===== config.mk =====
export PLATFORM = ihp-sg13g2
export DESIGN_NAME = afe_cfg_regfile
export DESIGN_NICKNAME = d
export VERILOG_FILES = /design/src/rtl/afe_cfg_regfile_pkg.sv /design/src/rtl/afe_cfg_regfile_ch.sv /design/src/rtl/afe_cfg_regfile.sv
export SDC_FILE = /design/constraint.sdc
export NUM_CORES = 1
export LEC_CHECK = 0
export ABC_AREA = 0
export BUFFER_PORTS_ARGS = -buffer_cell sg13g2_buf_2
export CORE_MARGIN = 30
export CORE_UTILIZATION = 52
export DETAILED_ROUTE_END_ITERATION = 10
export GPL_TIMING_DRIVEN = 0
export PLACE_DENSITY_LB_ADDON = 0.15
export REMOVE_ABC_BUFFERS = 1
export SYNTH_ARGS = -nofsm -noshare
export SYNTH_HDL_FRONTEND = slang
export SYNTH_SLANG_ARGS = --single-unit

===== constraint.sdc =====
create_clock -name clk_i -period 1.76 [get_ports clk_i]
set_clock_uncertainty 0.2 [all_clocks]
set_input_delay 0.264 -clock clk_i [delete_from_list [all_inputs] [get_ports clk_i]]
set_output_delay 0.264 -clock clk_i [all_outputs]
set_load 0.05 [all_outputs]

===== src/rtl/afe_cfg_regfile_pkg.sv =====
// afe_cfg_regfile_pkg: shared register map, bit positions and reset constants
// for the AFE configuration register file. Optional build macro in the
// design: AFE_CFG_SHADOW_EN (double-buffered start address / size).
package afe_cfg_regfile_pkg;

    // Per-channel register offsets (cfg_addr_i[2:0])
    typedef enum logic [2:0] {
        REG_SADDR    = 3'd0,
        REG_SIZE     = 3'd1,
        REG_CFG      = 3'd2,
        REG_STATUS   = 3'd3,
        REG_CURRADDR = 3'd4,
        REG_BYTELEFT = 3'd5,
        REG_SH_SADDR = 3'd6,
        REG_SH_SIZE  = 3'd7
    } ch_reg_e;

    // Global-space register offsets
    typedef enum logic [2:0] {
        GREG_IRQ_MASK = 3'd0,
        GREG_IRQ_PEND = 3'd1
    } glob_reg_e;

    // Channel/space index of the global register space
    localparam logic [4:0] GLOBAL_SPACE = 5'd30;

    // CFG register bit positions
    localparam int unsigned CFG_CONT_BIT = 0;
    localparam int unsigned CFG_DS_LSB   = 1;
    localparam int unsigned CFG_EN_BIT   = 4;
    localparam int unsigned CFG_CLR_BIT  = 5;
    localparam int unsigned CFG_CHID_LSB = 24;

    // STATUS register bit positions
    localparam int unsigned STATUS_DONE_BIT   = 0;
    localparam int unsigned STATUS_OVF_BIT    = 1;
    localparam int unsigned STATUS_RELOAD_BIT = 2;

    // Datasize after reset (32-bit samples)
    localparam logic [1:0] DATASIZE_RST = 2'b10;

endpackage


===== src/rtl/afe_cfg_regfile_ch.sv =====
// afe_cfg_regfile_ch: configuration, sticky status and (with
// AFE_CFG_SHADOW_EN) shadow start address/size for one L2 channel.
// Produces a combinational readback word for the register selected by
// reg_sel; the top level registers it.
module afe_cfg_regfile_ch
    import afe_cfg_regfile_pkg::*;
#(
    parameter int unsigned AWIDTH     = 12,
    parameter int unsigned TSIZE      = 16,
    parameter int unsigned CHID_WIDTH = 4
) (
    input  logic                  clk_i,
    input  logic                  rst_ni,
    input  logic                  wr_en,
    input  logic [2:0]            reg_sel,
    input  logic [31:0]           wdata,
    input  logic                  busy,
    input  logic                  done,
    input  logic                  ovf,
    input  logic [AWIDTH-1:0]     curr_addr,
    input  logic [TSIZE-1:0]      bytes_left,
    output logic [AWIDTH-1:0]     startaddr,
    output logic [TSIZE-1:0]      size,
    output logic [1:0]            datasize,
    output logic                  continuous,
    output logic [CHID_WIDTH-1:0] chid,
    output logic                  en_pulse,
    output logic                  clr_pulse,
    output logic                  pending,
    output logic [31:0]           rdata
);

    logic wr_saddr;
    logic wr_size;
    logic wr_cfg;
    logic wr_status;
    logic done_st;
    logic ovf_st;
    logic reload_pend;

    // Not every write-data bit lands in a register of this slice
    logic unused_wdata;
    assign unused_wdata = ^wdata;

    assign wr_saddr  = wr_en && (reg_sel == REG_SADDR);
    assign wr_size   = wr_en && (reg_sel == REG_SIZE);
    assign wr_cfg    = wr_en && (reg_sel == REG_CFG);
    assign wr_status = wr_en && (reg_sel == REG_STATUS);

`ifdef AFE_CFG_SHADOW_EN
    logic [AWIDTH-1:0] sh_saddr;
    logic [TSIZE-1:0]  sh_size;
    logic              wr_shadow;
    logic              reload;

    assign wr_shadow = wr_en && ((reg_sel == REG_SH_SADDR) || (reg_sel == REG_SH_SIZE));
    // Old shadow contents are applied; a coinciding shadow write re-arms below
    assign reload    = done && continuous && reload_pend;

    // Shadow storage and reload bookkeeping
    always_ff @(posedge clk_i or negedge rst_ni) begin
        if (!rst_ni) begin
            sh_saddr    <= '0;
            sh_size     <= '0;
            reload_pend <= 1'b0;
        end else begin
            // Shadow values are aligned like the active ones they replace
            if (wr_en && (reg_sel == REG_SH_SADDR)) sh_saddr <= {wdata[AWIDTH-1:2], 2'b00};
            if (wr_en && (reg_sel == REG_SH_SIZE))  sh_size  <= {wdata[TSIZE-1:2], 2'b00};
            if (wr_shadow)   reload_pend <= 1'b1;
            else if (reload) reload_pend <= 1'b0;
        end
    end
`else
    assign reload_pend = 1'b0;
`endif

    // Active start address and size: shadow reload, then direct bus writes
    always_ff @(posedge clk_i or negedge rst_ni) begin
        if (!rst_ni) begin
            startaddr <= '0;
            size      <= '0;
        end else begin
`ifdef AFE_CFG_SHADOW_EN
            if (reload) begin
                startaddr <= sh_saddr;
                size      <= sh_size;
            end
`endif
            // NOTE: with non-blocking assignments the last one executed in the
            // block wins, so a direct bus write overrides a coinciding reload.
            if (wr_saddr) startaddr <= {wdata[AWIDTH-1:2], 2'b00};
            if (wr_size)  size      <= {wdata[TSIZE-1:2], 2'b00};
        end
    end

    // Static transfer configuration fields from CFG
    always_ff @(posedge clk_i or negedge rst_ni) begin
        if (!rst_ni) begin
            continuous <= 1'b0;
            datasize   <= DATASIZE_RST;
            chid       <= '0;
        end else if (wr_cfg) begin
            continuous <= wdata[CFG_CONT_BIT];
            datasize   <= wdata[CFG_DS_LSB +: 2];
            chid       <= wdata[CFG_CHID_LSB +: CHID_WIDTH];
        end
    end

    // Enable/clear strobes: high for the single cycle after a CFG write
    always_ff @(posedge clk_i or negedge rst_ni) begin
        if (!rst_ni) begin
            en_pulse  <= 1'b0;
            clr_pulse <= 1'b0;
        end else begin
            // NOTE: sequential state uses non-blocking assignments so every
            // register samples the pre-edge values regardless of block order.
            en_pulse  <= wr_cfg && wdata[CFG_EN_BIT];
            clr_pulse <= wr_cfg && wdata[CFG_CLR_BIT];
        end
    end

    // Sticky event status: set by the event pulse, write-1-to-clear, set wins
    always_ff @(posedge clk_i or negedge rst_ni) begin
        if (!rst_ni) begin
            done_st <= 1'b0;
            ovf_st  <= 1'b0;
        end else begin
            done_st <= done | (done_st & ~(wr_status & wdata[STATUS_DONE_BIT]));
            ovf_st  <= ovf  | (ovf_st  & ~(wr_status & wdata[STATUS_OVF_BIT]));
        end
    end

    assign pending = done_st | ovf_st | reload_pend;

    // Readback word for the selected register
    always_comb begin
        // NOTE: default every output first so no path through the case
        // leaves it unassigned and infers a latch.
        rdata = '0;
        case (reg_sel)
            REG_SADDR: rdata = 32'(startaddr);
            REG_SIZE:  rdata = 32'(size);
            REG_CFG: begin
                rdata[CFG_CONT_BIT]                 = continuous;
                rdata[CFG_DS_LSB +: 2]              = datasize;
                rdata[CFG_EN_BIT]                   = busy;
                rdata[CFG_CHID_LSB +: CHID_WIDTH]   = chid;
            end
            REG_STATUS: begin
                rdata[STATUS_DONE_BIT]   = done_st;
                rdata[STATUS_OVF_BIT]    = ovf_st;
                rdata[STATUS_RELOAD_BIT] = reload_pend;
            end
            REG_CURRADDR: rdata = 32'(curr_addr);
            REG_BYTELEFT: rdata = 32'(bytes_left);
`ifdef AFE_CFG_SHADOW_EN
            REG_SH_SADDR: rdata = 32'(sh_saddr);
            REG_SH_SIZE:  rdata = 32'(sh_size);
`endif
            default: rdata = '0;
        endcase
    end

endmodule


===== src/rtl/afe_cfg_regfile.sv =====
// afe_cfg_regfile: config-bus register file for the AFE L2 channels.
// Decodes the bus address, instantiates one afe_cfg_regfile_ch slice per
// channel, holds the global IRQ mask, the registered read port and irq_o.
// Optional build macro: AFE_CFG_SHADOW_EN (shadow start address / size).
module afe_cfg_regfile
    import afe_cfg_regfile_pkg::*;
#(
    parameter int unsigned L2_NUM_CHS     = 8,
    parameter int unsigned L2_AWIDTH_NOAL = 12,
    parameter int unsigned L2_TRANS_SIZE  = 16,
    parameter int unsigned AFE_CHID_WIDTH = 4
) (
    input  logic                                   clk_i,
    input  logic                                   rst_ni,
    input  logic [31:0]                            cfg_wdata_i,
    input  logic [10:0]                            cfg_addr_i,
    input  logic                                   cfg_valid_i,
    input  logic                                   cfg_rwn_i,
    output logic                                   cfg_ready_o,
    output logic [31:0]                            cfg_rdata_o,
    output logic                                   cfg_rvalid_o,
    output logic [L2_NUM_CHS*L2_AWIDTH_NOAL-1:0]   cfg_l2_startaddr_o,
    output logic [L2_NUM_CHS*L2_TRANS_SIZE-1:0]    cfg_l2_size_o,
    output logic [L2_NUM_CHS*2-1:0]                cfg_l2_datasize_o,
    output logic [L2_NUM_CHS-1:0]                  cfg_l2_continuous_o,
    output logic [L2_NUM_CHS*AFE_CHID_WIDTH-1:0]   cfg_l2_chid_o,
    output logic [L2_NUM_CHS-1:0]                  cfg_l2_en_o,
    output logic [L2_NUM_CHS-1:0]                  cfg_l2_clr_o,
    input  logic [L2_NUM_CHS-1:0]                  cfg_l2_en_i,
    input  logic [L2_NUM_CHS-1:0]                  cfg_l2_done_i,
    input  logic [L2_NUM_CHS-1:0]                  cfg_l2_ovf_i,
    input  logic [L2_NUM_CHS*L2_AWIDTH_NOAL-1:0]   cfg_l2_curr_addr_i,
    input  logic [L2_NUM_CHS*L2_TRANS_SIZE-1:0]    cfg_l2_bytes_left_i,
    output logic                                   irq_o
);

    logic [4:0]            sel_space;
    logic [2:0]            sel_reg;
    logic                  wr_req;
    logic                  rd_req;
    logic [31:0]           ch_rdata [L2_NUM_CHS];
    logic [L2_NUM_CHS-1:0] ch_pending;
    logic [L2_NUM_CHS-1:0] irq_mask;
    logic [31:0]           rd_word;

    // Address bits above the channel field are not decoded
    logic unused_addr_hi;
    assign unused_addr_hi = ^cfg_addr_i[10:8];

    assign cfg_ready_o = 1'b1;
    assign sel_space   = cfg_addr_i[7:3];
    assign sel_reg     = cfg_addr_i[2:0];
    assign wr_req      = cfg_valid_i && !cfg_rwn_i;
    assign rd_req      = cfg_valid_i &&  cfg_rwn_i;

    for (genvar c = 0; c < L2_NUM_CHS; c++) begin : g_ch
        afe_cfg_regfile_ch #(
            .AWIDTH     (L2_AWIDTH_NOAL),
            .TSIZE      (L2_TRANS_SIZE),
            .CHID_WIDTH (AFE_CHID_WIDTH)
        ) u_ch (
            .clk_i      (clk_i),
            .rst_ni     (rst_ni),
            .wr_en      (wr_req && (sel_space == 5'(c))),
            .reg_sel    (sel_reg),
            .wdata      (cfg_wdata_i),
            .busy       (cfg_l2_en_i[c]),
            .done       (cfg_l2_done_i[c]),
            .ovf        (cfg_l2_ovf_i[c]),
            .curr_addr  (cfg_l2_curr_addr_i[c*L2_AWIDTH_NOAL +: L2_AWIDTH_NOAL]),
            .bytes_left (cfg_l2_bytes_left_i[c*L2_TRANS_SIZE +: L2_TRANS_SIZE]),
            .startaddr  (cfg_l2_startaddr_o[c*L2_AWIDTH_NOAL +: L2_AWIDTH_NOAL]),
            .size       (cfg_l2_size_o[c*L2_TRANS_SIZE +: L2_TRANS_SIZE]),
            .datasize   (cfg_l2_datasize_o[c*2 +: 2]),
            .continuous (cfg_l2_continuous_o[c]),
            .chid       (cfg_l2_chid_o[c*AFE_CHID_WIDTH +: AFE_CHID_WIDTH]),
            .en_pulse   (cfg_l2_en_o[c]),
            .clr_pulse  (cfg_l2_clr_o[c]),
            .pending    (ch_pending[c]),
            .rdata      (ch_rdata[c])
        );
    end

    // Global IRQ mask register
    always_ff @(posedge clk_i or negedge rst_ni) begin
        if (!rst_ni) begin
            irq_mask <= '0;
        end else if (wr_req && (sel_space == GLOBAL_SPACE) && (sel_reg == GREG_IRQ_MASK)) begin
            irq_mask <= cfg_wdata_i[L2_NUM_CHS-1:0];
        end
    end

    // Registered interrupt: any pending channel that is unmasked
    always_ff @(posedge clk_i or negedge rst_ni) begin
        if (!rst_ni) irq_o <= 1'b0;
        else         irq_o <= |(ch_pending & irq_mask);
    end

    // Read mux across channel slices and the global space; unmapped reads 0
    always_comb begin
        rd_word = '0;
        if (sel_space == GLOBAL_SPACE) begin
            case (sel_reg)
                GREG_IRQ_MASK: rd_word = 32'(irq_mask);
                GREG_IRQ_PEND: rd_word = 32'(ch_pending);
                default:       rd_word = '0;
            endcase
        end else begin
            for (int c = 0; c < L2_NUM_CHS; c++) begin
                if (sel_space == 5'(c)) rd_word = ch_rdata[c];
            end
        end
    end

    // Read data register: captured on an accepted read, held otherwise
    always_ff @(posedge clk_i or negedge rst_ni) begin
        if (!rst_ni) begin
            cfg_rdata_o  <= '0;
            cfg_rvalid_o <= 1'b0;
        end else begin
            cfg_rvalid_o <= rd_req;
            if (rd_req) cfg_rdata_o <= rd_word;
        end
    end

endmodule


==> impl_metrics.ini, run 1 <==
[route]
drc_errors = 0
num_vias = 14680
drtIter0Drc = 1313
metal4_wirelength_mm = 5.970
firstDrtPassIters = 5
via_per_inst = 6.955
dr_wl_metal3_mm = 50.84
ant_nets = 0
wl_per_cell_um = 50.99
drt_wl_total_mm = 107.6
top_layer_used = Metal5
metal2_length_mm = 50.62

[yosys]
synth_area_um2 = 29560
ys_seq_area_share_pct = 51.39
synth_cell_types = 37
synth_top_cell_area_share_pct = 51.39
synth_seq_cells = 310
yosysWarnings = 1
synthesis.instances = 1387
synth_top_area_cell = dfrbpq_1
synth.avg_cell_area_um2 = 21.31
synth_area_leaders = dfrbpq_1 (51%), mux2_1 (15%), mux4_1 (8.4%), a22oi_1 (4.0%), o21ai_1 (3.3%)

[placed_design]
io_buffers = 565
pre_cts_ws_ps = -1538
placed_area_um2 = 34520
place_hpwl_mm = 88.60
gp_congestion = 0.6310

[worst_setup_path]
reg2reg_slack_ps = 400
crit_fanout = 8
crit_required_ps = 1740
path_cells = buf_2, buf_2, nor2_2, and3_2, buf_4, buf_4, nand2_2, buf_2, mux2_1
critPathArrivalTime_ps = 1750
path_buf_inv = 5
r2r-start = g_ch[0].u_ch.size[4]$_DFFE_PN0P_
cpMostUsedCell = buf_2
start_kind = primary input
max_stage_delay_ps = 290
cp_slowest_cell = and3_2
worstSetupEndpointType = flip-flop
cp_top_family = buffers and inverters
r2r_cells = 6
worst_r2r_endpoint = cfg_rdata_o[4]$_DFFE_PN0P_
path_class = primary input to flip-flop

[clock_tree]
htree_levels = 3
cts_num_sinks = 310
root_buffer = buf_8
cts_inserted_buffers = 48
cts_tree = done
cts_buffer_depth = 3
clk_latency_ps = 310
cts.clk_slew.worst_paths_ps = 30

[floorplanning]
coreArea_um2 = 56700
die-area_um2 = 89050
dieHeight_um = 298.4
start_util_pct = 52.13
die_w_um = 298.4
well_tap_count = 0
rows = 63
ios = 626

[cells_and_area]
diodes = 0
final_util_pct = 66.24
syn2layout_area_growth_pct = 27.07
drive_gt1_share_pct = 35.29
final_area_um2 = 37560
fin_nets = 2406

[timing]
drv_fanout = 0
hold_violations = 0
period_share_pct = 100.6
rsz0062_at_grt = true
worst_pin_slew_ps = 619.6
slew_headroom_pct = 75.29
period_needed_ps = 1770
fmax_mhz = 564.9
setup_viol = 4
setup_slack_ps = -10.12
drv_slew = 0

[global_route]
grt_pass1_vias = 14870
track_usage_pct = 15.13
grt_max_degree = 9
antenna_found_initial = 0
grt_pass1_wl_mm = 144.1
overflow = 0

[outcome]
violations = setup timing
status = complete, but fails checks

[pwr]
ir_drop_v = 0.01126
power_mw = 17.34
p_leak_nw = 1491
cellPowerDensity_nw_per_um2 = 461.6

[min_path]
min_to = g_ch[6].u_ch.chid[3]$_DFFE_PN0P_
hold_path.class = primary input to flip-flop
holdCritStartpoint = cfg_wdata_i[27]
hold_depth = 2

[flow_run]
max-cap-violations = 0
## worst max path at each step
stage / start / end / cells after the start
global route: cfg_addr_i[1] / cfg_rdata_o[1]$_DFFE_PN0P_ / 12
detailed placement: cfg_addr_i[3] / g_ch[6].u_ch.size[3]$_DFFE_PN0P_ / 11
finish: cfg_addr_i[3] / g_ch[4].u_ch.size[3]$_DFFE_PN0P_ / 9
global placement: cfg_addr_i[3] / g_ch[6].u_ch.size[5]$_DFFE_PN0P_ / 5
floorplan: cfg_addr_i[3] / g_ch[6].u_ch.size[10]$_DFFE_PN0P_ / 4
CTS: cfg_addr_i[7] / g_ch[7].u_ch.startaddr[8]$_DFFE_PN0P_ / 8
## cell families (layout without fill, tap and decap cells)
| logic type | after synthesis | in the layout | share of synthesized area (%) |
|---|---|---|---|
| simple gates | 242 | 242 | 7.478 |
| mux | 302 | 302 | 22.93 |
| compound gates | 291 | 291 | 10.15 |
| other cells | 2 | 45 | 0.04912 |
| buf+inv | 240 | 921 | 8.006 |
| flops | 310 | 310 | 51.39 |
## Yosys cell counts (all sizes together)
| cell | n |
|---|---|
| a21o | 6 |
| a21oi | 42 |
| a221oi | 26 |
| a22oi | 110 |
| and2 | 12 |
| and3 | 2 |
| and4 | 15 |
| buf | 211 |
| dfrbpq | 310 |
| inv | 29 |
| mux2 | 237 |
| mux4 | 65 |
| nand2 | 102 |
| nand2b | 21 |
| nand3 | 11 |
| nand3b | 5 |
| nand4 | 15 |
| nor2 | 37 |
| nor2b | 9 |
| nor3 | 3 |
| nor4 | 5 |
| o21ai | 107 |
| or2 | 4 |
| or3 | 1 |
| tiehi | 1 |
| tielo | 1 |
## power breakdown
part           internal (mW)  switching [mW]
logic                  0.687            1.08
clock network           3.67            2.06
registers               9.73           0.100
total                   14.1            3.24
## cell usage in the layout, fill, tap and decap left out, types with 42 or more instances in the layout
cell,synthesis,routed
buf_2,24,617
dfrbpq_1,310,310
mux2_1,237,237
buf_1,119,162
a22oi_1,110,110
o21ai_1,107,107
nand2_1,85,77
mux4_1,65,65
tielo,1,44
a21oi_1,42,42
## routing by layer
layer | global-route usage [%] | vias to the layer above
Metal1 | - | 6734
Metal2 | 34.82 | 7300
Metal3 | 25.49 | 625
Metal4 | 1.224 | 24
Metal5 | 0 | -
## through the flow
step	TNS, ps	std cells	hold WS [ps]
after floorplan	-61450	1219	62.52
after detailed placement	-270250	2021	76.42
after global routing	-11.06	2111	1.910
final	-15.08	2111	30.14
after global placement	-1532660	1784	71.96
after CTS	0	2106	0.5160
## repair_timing
item	4_1_cts	5_1_grt
hold endpoints to repair	75	0
setup endpoints to repair	307	143
setup buffers	13	5
resized for setup	107	21
cloned	0	0
hold buffers	31	0
pin swaps	4	2
## flip-flops by register name, indices dropped and copies added, names as in the netlist, 8 cells and up
register and flops:
g_ch.u_ch.size 112, g_ch.u_ch.en_pulse 8, g_ch.u_ch.ovf_st 8, g_ch.u_ch.done_st 8
g_ch.u_ch.chid 32, irq_mask 8, g_ch.u_ch.startaddr 80, g_ch.u_ch.clr_pulse 8
cfg_rdata_o 20, g_ch.u_ch.datasize 16, g_ch.u_ch.continuous 8
## final cells by class
cell class / instances / area [um^2]
multi-input combinational: 835 / 12050
tie: 45 / 326.6
inverter: 29 / 166.9
fill: 2643 / 19140
clock buffer: 49 / 2027
timing repair buffer: 842 / 7789
clock inverter: 1 / 7.258
sequential: 310 / 15190
Power figures use the tool's default switching activity.
==> run 2: changes to the inputs <==
SKIP_CTS_REPAIR_TIMING = 1   (was unset)
==> run 2 against run 1 <==
Hold slack better by 1.3 ps. Combinational power barely moved. Critical path depth unchanged. Non-clock buffer count rose by 3. The flow still finishes with violations (setup timing).
==> impl_metrics.ini, run 2 (synthesis gave the netlist of run 1 again) <==
[floorplanning]
well_tap_count = 0
rows = 63
dieHeight_um = 298.4
die_w_um = 298.4
ios = 626
coreArea_um2 = 56700
start_util_pct = 52.13
die-area_um2 = 89050

[placed_design]
place_hpwl_mm = 88.60
gp_congestion = 0.6310
io_buffers = 565

[route]
drt_wl_total_mm = 107.7
metal2_length_mm = 50.64
drc_errors = 0
ant_nets = 0
metal4_wirelength_mm = 6.119
wl_per_cell_um = 50.97
num_vias = 14730
dr_wl_metal3_mm = 50.86
top_layer_used = Metal5
via_per_inst = 6.967
drtIter0Drc = 1232
firstDrtPassIters = 5

[worst_setup_path]
path_class = primary input to flip-flop
start_kind = primary input
worst_r2r_endpoint = cfg_rdata_o[4]$_DFFE_PN0P_
crit_fanout = 8
critPathArrivalTime_ps = 1750
r2r_cells = 6
r2r-start = g_ch[0].u_ch.size[4]$_DFFE_PN0P_
worstSetupEndpointType = flip-flop
crit_required_ps = 1740
reg2reg_slack_ps = 390

[timing]
rsz0062_at_grt = true
slew_headroom_pct = 74.90
finalSetupTns_ps = -4.554
hold_violations = 0
worst_pin_slew_ps = 629.5
setup_viol = 1
setup_slack_ps = -4.554
period_share_pct = 100.3
drv_fanout = 0
drv_slew = 0
fmax_mhz = 566.7
period_needed_ps = 1765

[cells_and_area]
largestRegisters = g_ch.u_ch.size (112), g_ch.u_ch.startaddr (80), g_ch.u_ch.chid (32)
diodes = 0
syn2layout_area_growth_pct = 27.19
final_cell_mix = buf_2 (617), dfrbpq_1 (310), mux2_1 (237)
fin_nets = 2409
final_util_pct = 66.31
drive_gt1_share_pct = 35.34
fillers = 2645
final_common_cell = buf_2
largest-register = g_ch.u_ch.size
largest_reg_flops = 112

[flow_run]
max-cap-violations = 0

[min_path]
hold_path.class = primary input to flip-flop
holdCritStartpoint = cfg_wdata_i[27]
min_to = g_ch[6].u_ch.chid[3]$_DFFE_PN0P_
hold_depth = 2

[global_route]
grt_max_degree = 9
track_usage_pct = 15.00
grt_pass1_vias = 14690
antenna_found_initial = 0
grt_pass1_wl_mm = 142.6
overflow = 0

[pwr]
cellPowerDensity_nw_per_um2 = 461.2
p_leak_nw = 1488
ir_drop_v = 0.01127

[clock_tree]
cts_num_sinks = 310
root_buffer = buf_8
htree_levels = 3
clk_latency_ps = 310
cts_buffer_depth = 3
cts.clk_slew.worst_paths_ps = 30
cts_tree = done
cts_inserted_buffers = 48

[outcome]
status = complete, but fails checks
violations = setup timing
==> run 2: layout make-up <==
class / instances / area [um^2] / area share [%]
flip-flops and latches: 310 / 15190 / 40.40
multi-input cells: 835 / 12050 / 32.06
repair buffers: 845 / 7826 / 20.82
clock buffers: 49 / 2027 / 5.391
tie cells: 45 / 326.6 / 0.8688
inverters: 29 / 166.9 / 0.4440
clock inverters: 1 / 7.258 / 0.01931
==> run 2: worst max-delay path by stage <==
stage                        startpoint                                 to
final                     cfg_addr_i[2]         cfg_rdata_o[7]$_DFFE_PN0P_
after global routing      cfg_addr_i[2]         cfg_rdata_o[1]$_DFFE_PN0P_
after CTS                 cfg_addr_i[3]   g_ch[6].u_ch.size[3]$_DFFE_PN0P_
after detailed placement  cfg_addr_i[3]   g_ch[6].u_ch.size[3]$_DFFE_PN0P_
after global placement    cfg_addr_i[3]   g_ch[6].u_ch.size[5]$_DFFE_PN0P_
after floorplan           cfg_addr_i[3]  g_ch[6].u_ch.size[10]$_DFFE_PN0P_
==> run 2: critical path: stages <==
cell	delay, ps
buf_4	130
buf_1	220
buf_4	210
buf_4	190
mux4_1	270
a22oi_1	120
and4_1	180
a21oi_1	60
a21o_1	110
==> run 2: metal layers <==
| layer | vias to the layer above | GRT usage [%] |
|---|---|---|
| Metal1 | 6746 | - |
| Metal2 | 7319 | 34.38 |
| Metal3 | 652 | 25.28 |
| Metal4 | 12 | 1.338 |
| Metal5 | - | 0 |
==> run 2: through the flow <==
stage | std cells | area [um^2] | worst slack (ps) | hold slack, ps | power, mW
2_1_floorplan | 1219 | 27670 | -1144 | 62.52 | 10.70
3_3_place_gp | 1784 | 32800 | -4982 | 71.96 | 11.62
3_5_place_dp | 2021 | 34520 | -1538 | 76.42 | 11.57
4_1_cts | 2071 | 36550 | -1193 | -113.8 | 17.20
5_1_grt | 2114 | 37590 | -8.156 | 1.910 | 17.63
6_report | 2114 | 37590 | -4.554 | 31.44 | 17.34
==> run 2: power by group <==
group	internal [mW]	total [mW]	switching [mW]
clock	3.67	5.74	2.07
combinational	0.688	1.77	1.08
sequential	9.73	9.83	0.100
==> run 3: changes to the inputs <==
BUFFER_PORTS_ARGS = unset   (was -buffer_cell sg13g2_buf_2)
CORE_UTILIZATION = 55   (was 52)
DONT_BUFFER_PORTS = 1   (was unset)
==> run 3 against run 2 <==
The run ends with hold timing, fanout limit unresolved. Total power shrank 3.5%. Clock-buffer cell count is the same. Utilization shrank 7.6 points. Wire length shrank 11%. Combinational power shrank 55%. Cell area shrank 17%. Global-route usage shrank 1.0 points. Via count shrank 19%. Final cell count shrank 33%. First-iteration DRC count shrank 19%. Critical path depth shrank 2. Clock power is essentially flat.
==> impl_metrics.ini, run 3 (synthesis gave the netlist of run 1 again) <==
[placed_design]
io_buffers = 0
gp_congestion = 0.6525
place_inst = 1321
place_hpwl_mm = 74.67

[timing]
period_share_pct = 99.60
period_needed_ps = 1753
worst_pin_slew_ps = 688.1
drv_slew = 0
fmax_mhz = 570.5
finalSetupTns_ps = 0
hold_violations = 39
slew_headroom_pct = 72.56
setup_viol = 0
drv_fanout = 10
timing.hold.ws_ps = -90.04

[clock_tree]
cts_num_sinks = 310
cts_tree = done
cts_inserted_buffers = 48
cts.clk_slew.worst_paths_ps = 30
htree_levels = 3
clk_latency_ps = 310
cts_buffer_depth = 3
root_buffer = buf_8

[cells_and_area]
final_cell_mix = dfrbpq_1 (310), mux2_1 (237), a22oi_1 (110)
largest_reg_flops = 112
fillers = 2506
stdcell_count = 1412
diodes = 0
final_util_pct = 58.67
seq_area_um2 = 15190
fin_nets = 1707
largest-register = g_ch.u_ch.size
multi_input_area_um2 = 12050
largestRegisters = g_ch.u_ch.size (112), g_ch.u_ch.startaddr (80), g_ch.u_ch.chid (32)
syn2layout_area_growth_pct = 5.893
final_common_cell = dfrbpq_1
drive_gt1_share_pct = 9.419

[pwr]
p_leak_nw = 1621
ir_drop_v = 0.006105
p_switching_mw = 2.932
cellPowerDensity_nw_per_um2 = 534.4
p_clk_share_pct = 34.4
p_seq_share_pct = 60.8
power_frac_comb_pct = 4.7
internal_power_mw = 13.79
swShare_pct = 17.53
power_mw = 16.73

[worst_setup_path]
max_stage_delay_ps = 270
path_cells = or3_1, nor2_2, buf_2, buf_2, nand2_2, buf_1, mux2_1
cp_top_family = buffers and inverters
crit_fanout = 8
start_kind = primary input
cpMostUsedCell = buf_2
r2r-start = g_ch[0].u_ch.size[4]$_DFFE_PN0P_
r2r_cells = 6
worst_r2r_endpoint = cfg_rdata_o[4]$_DFFE_PN0P_
crit_required_ps = 1750
path_depth = 7
reg2reg_slack_ps = 270
critPathArrivalTime_ps = 1740
path_class = primary input to flip-flop
path_buf_inv = 3
crit_end = g_ch[1].u_ch.size[9]$_DFFE_PN0P_
worstSetupEndpointType = flip-flop
cp-startpoint = cfg_addr_i[7]
cp_slowest_cell = buf_2

[route]
drtIter0Drc = 992
drt_wl_total_mm = 96.09
firstDrtPassIters = 4
ant_nets = 0
drc_errors = 0
via_per_inst = 8.408
wl_per_cell_um = 68.05
num_vias = 11870

[global_route]
grt_max_degree = 311
grt_pass1_vias = 11420
grt_pass1_wl_mm = 124.6
track_usage_pct = 14.00
antenna_found_initial = 0
overflow = 0

[floorplanning]
rows = 61
coreArea_um2 = 53350
die_w_um = 291.8
start_util_pct = 55.40
die-area_um2 = 85160
well_tap_count = 0
dieHeight_um = 291.8
ios = 626

[min_path]
hold_path.class = primary input to async pin

[outcome]
status = complete, but fails checks
violations = hold timing, fanout limit

[flow_run]
max-cap-violations = 0
==> run 3: cell type report <==
class | count | share of cell area, %
Multi-Input combinational cell | 835 | 38.49
Tie cell | 45 | 1.043
Inverter | 29 | 0.5333
Sequential cell | 310 | 48.52
Clock buffer | 49 | 6.475
Clock inverter | 1 | 0.02319
Timing Repair Buffer | 143 | 4.910
==> run 3: worst min path at each step <==
stage	to	slack (ps)	depth (start not counted)
CTS	g_ch[0].u_ch.ovf_st$_DFF_PN0_	-180	1
finish	g_ch[0].u_ch.size[10]$_DFFE_PN0P_	-90	0
global route	cfg_rdata_o[12]$_DFFE_PN0P_	4	4
floorplan	g_ch[2].u_ch.datasize[1]$_DFFE_PN1P_	60	2
detailed placement	g_ch[7].u_ch.datasize[1]$_DFFE_PN1P_	80	2
global placement	g_ch[2].u_ch.datasize[1]$_DFFE_PN1P_	70	2
==> run 3: per-layer routing <==
| layer | GRT usage [%] | routed length [um] |
|---|---|---|
| Metal2 | 32.01 | 45340 |
| Metal3 | 24.07 | 46610 |
| Metal4 | 0.6632 | 4042 |
| Metal5 | 0 | 96 |
==> run 3: power groups by stage <==
stage | Combinational (mW) | Sequential, mW | Clock (mW)
finish | 0.793 | 10.2 | 5.76
global route | 0.853 | 10.2 | 5.94
CTS | 0.676 | 10.2 | 5.72
detailed placement | 0.677 | 10.3 | 0
global placement | 0.642 | 10.3 | 0
floorplan | 0.527 | 10.2 | 0
==> run 3: through the flow <==
step / worst slack, ps / hold slack, ps / instance area, um^2
4_1_cts: -762.4 / -181.1 / 30440
3_5_place_dp: -1105 / 76.75 / 28410
5_1_grt: -1.999 / 3.588 / 31300
2_1_floorplan: -1144 / 62.52 / 27670
3_3_place_gp: -5098 / 71.76 / 27670
6_report: 7.095 / -90.04 / 31300
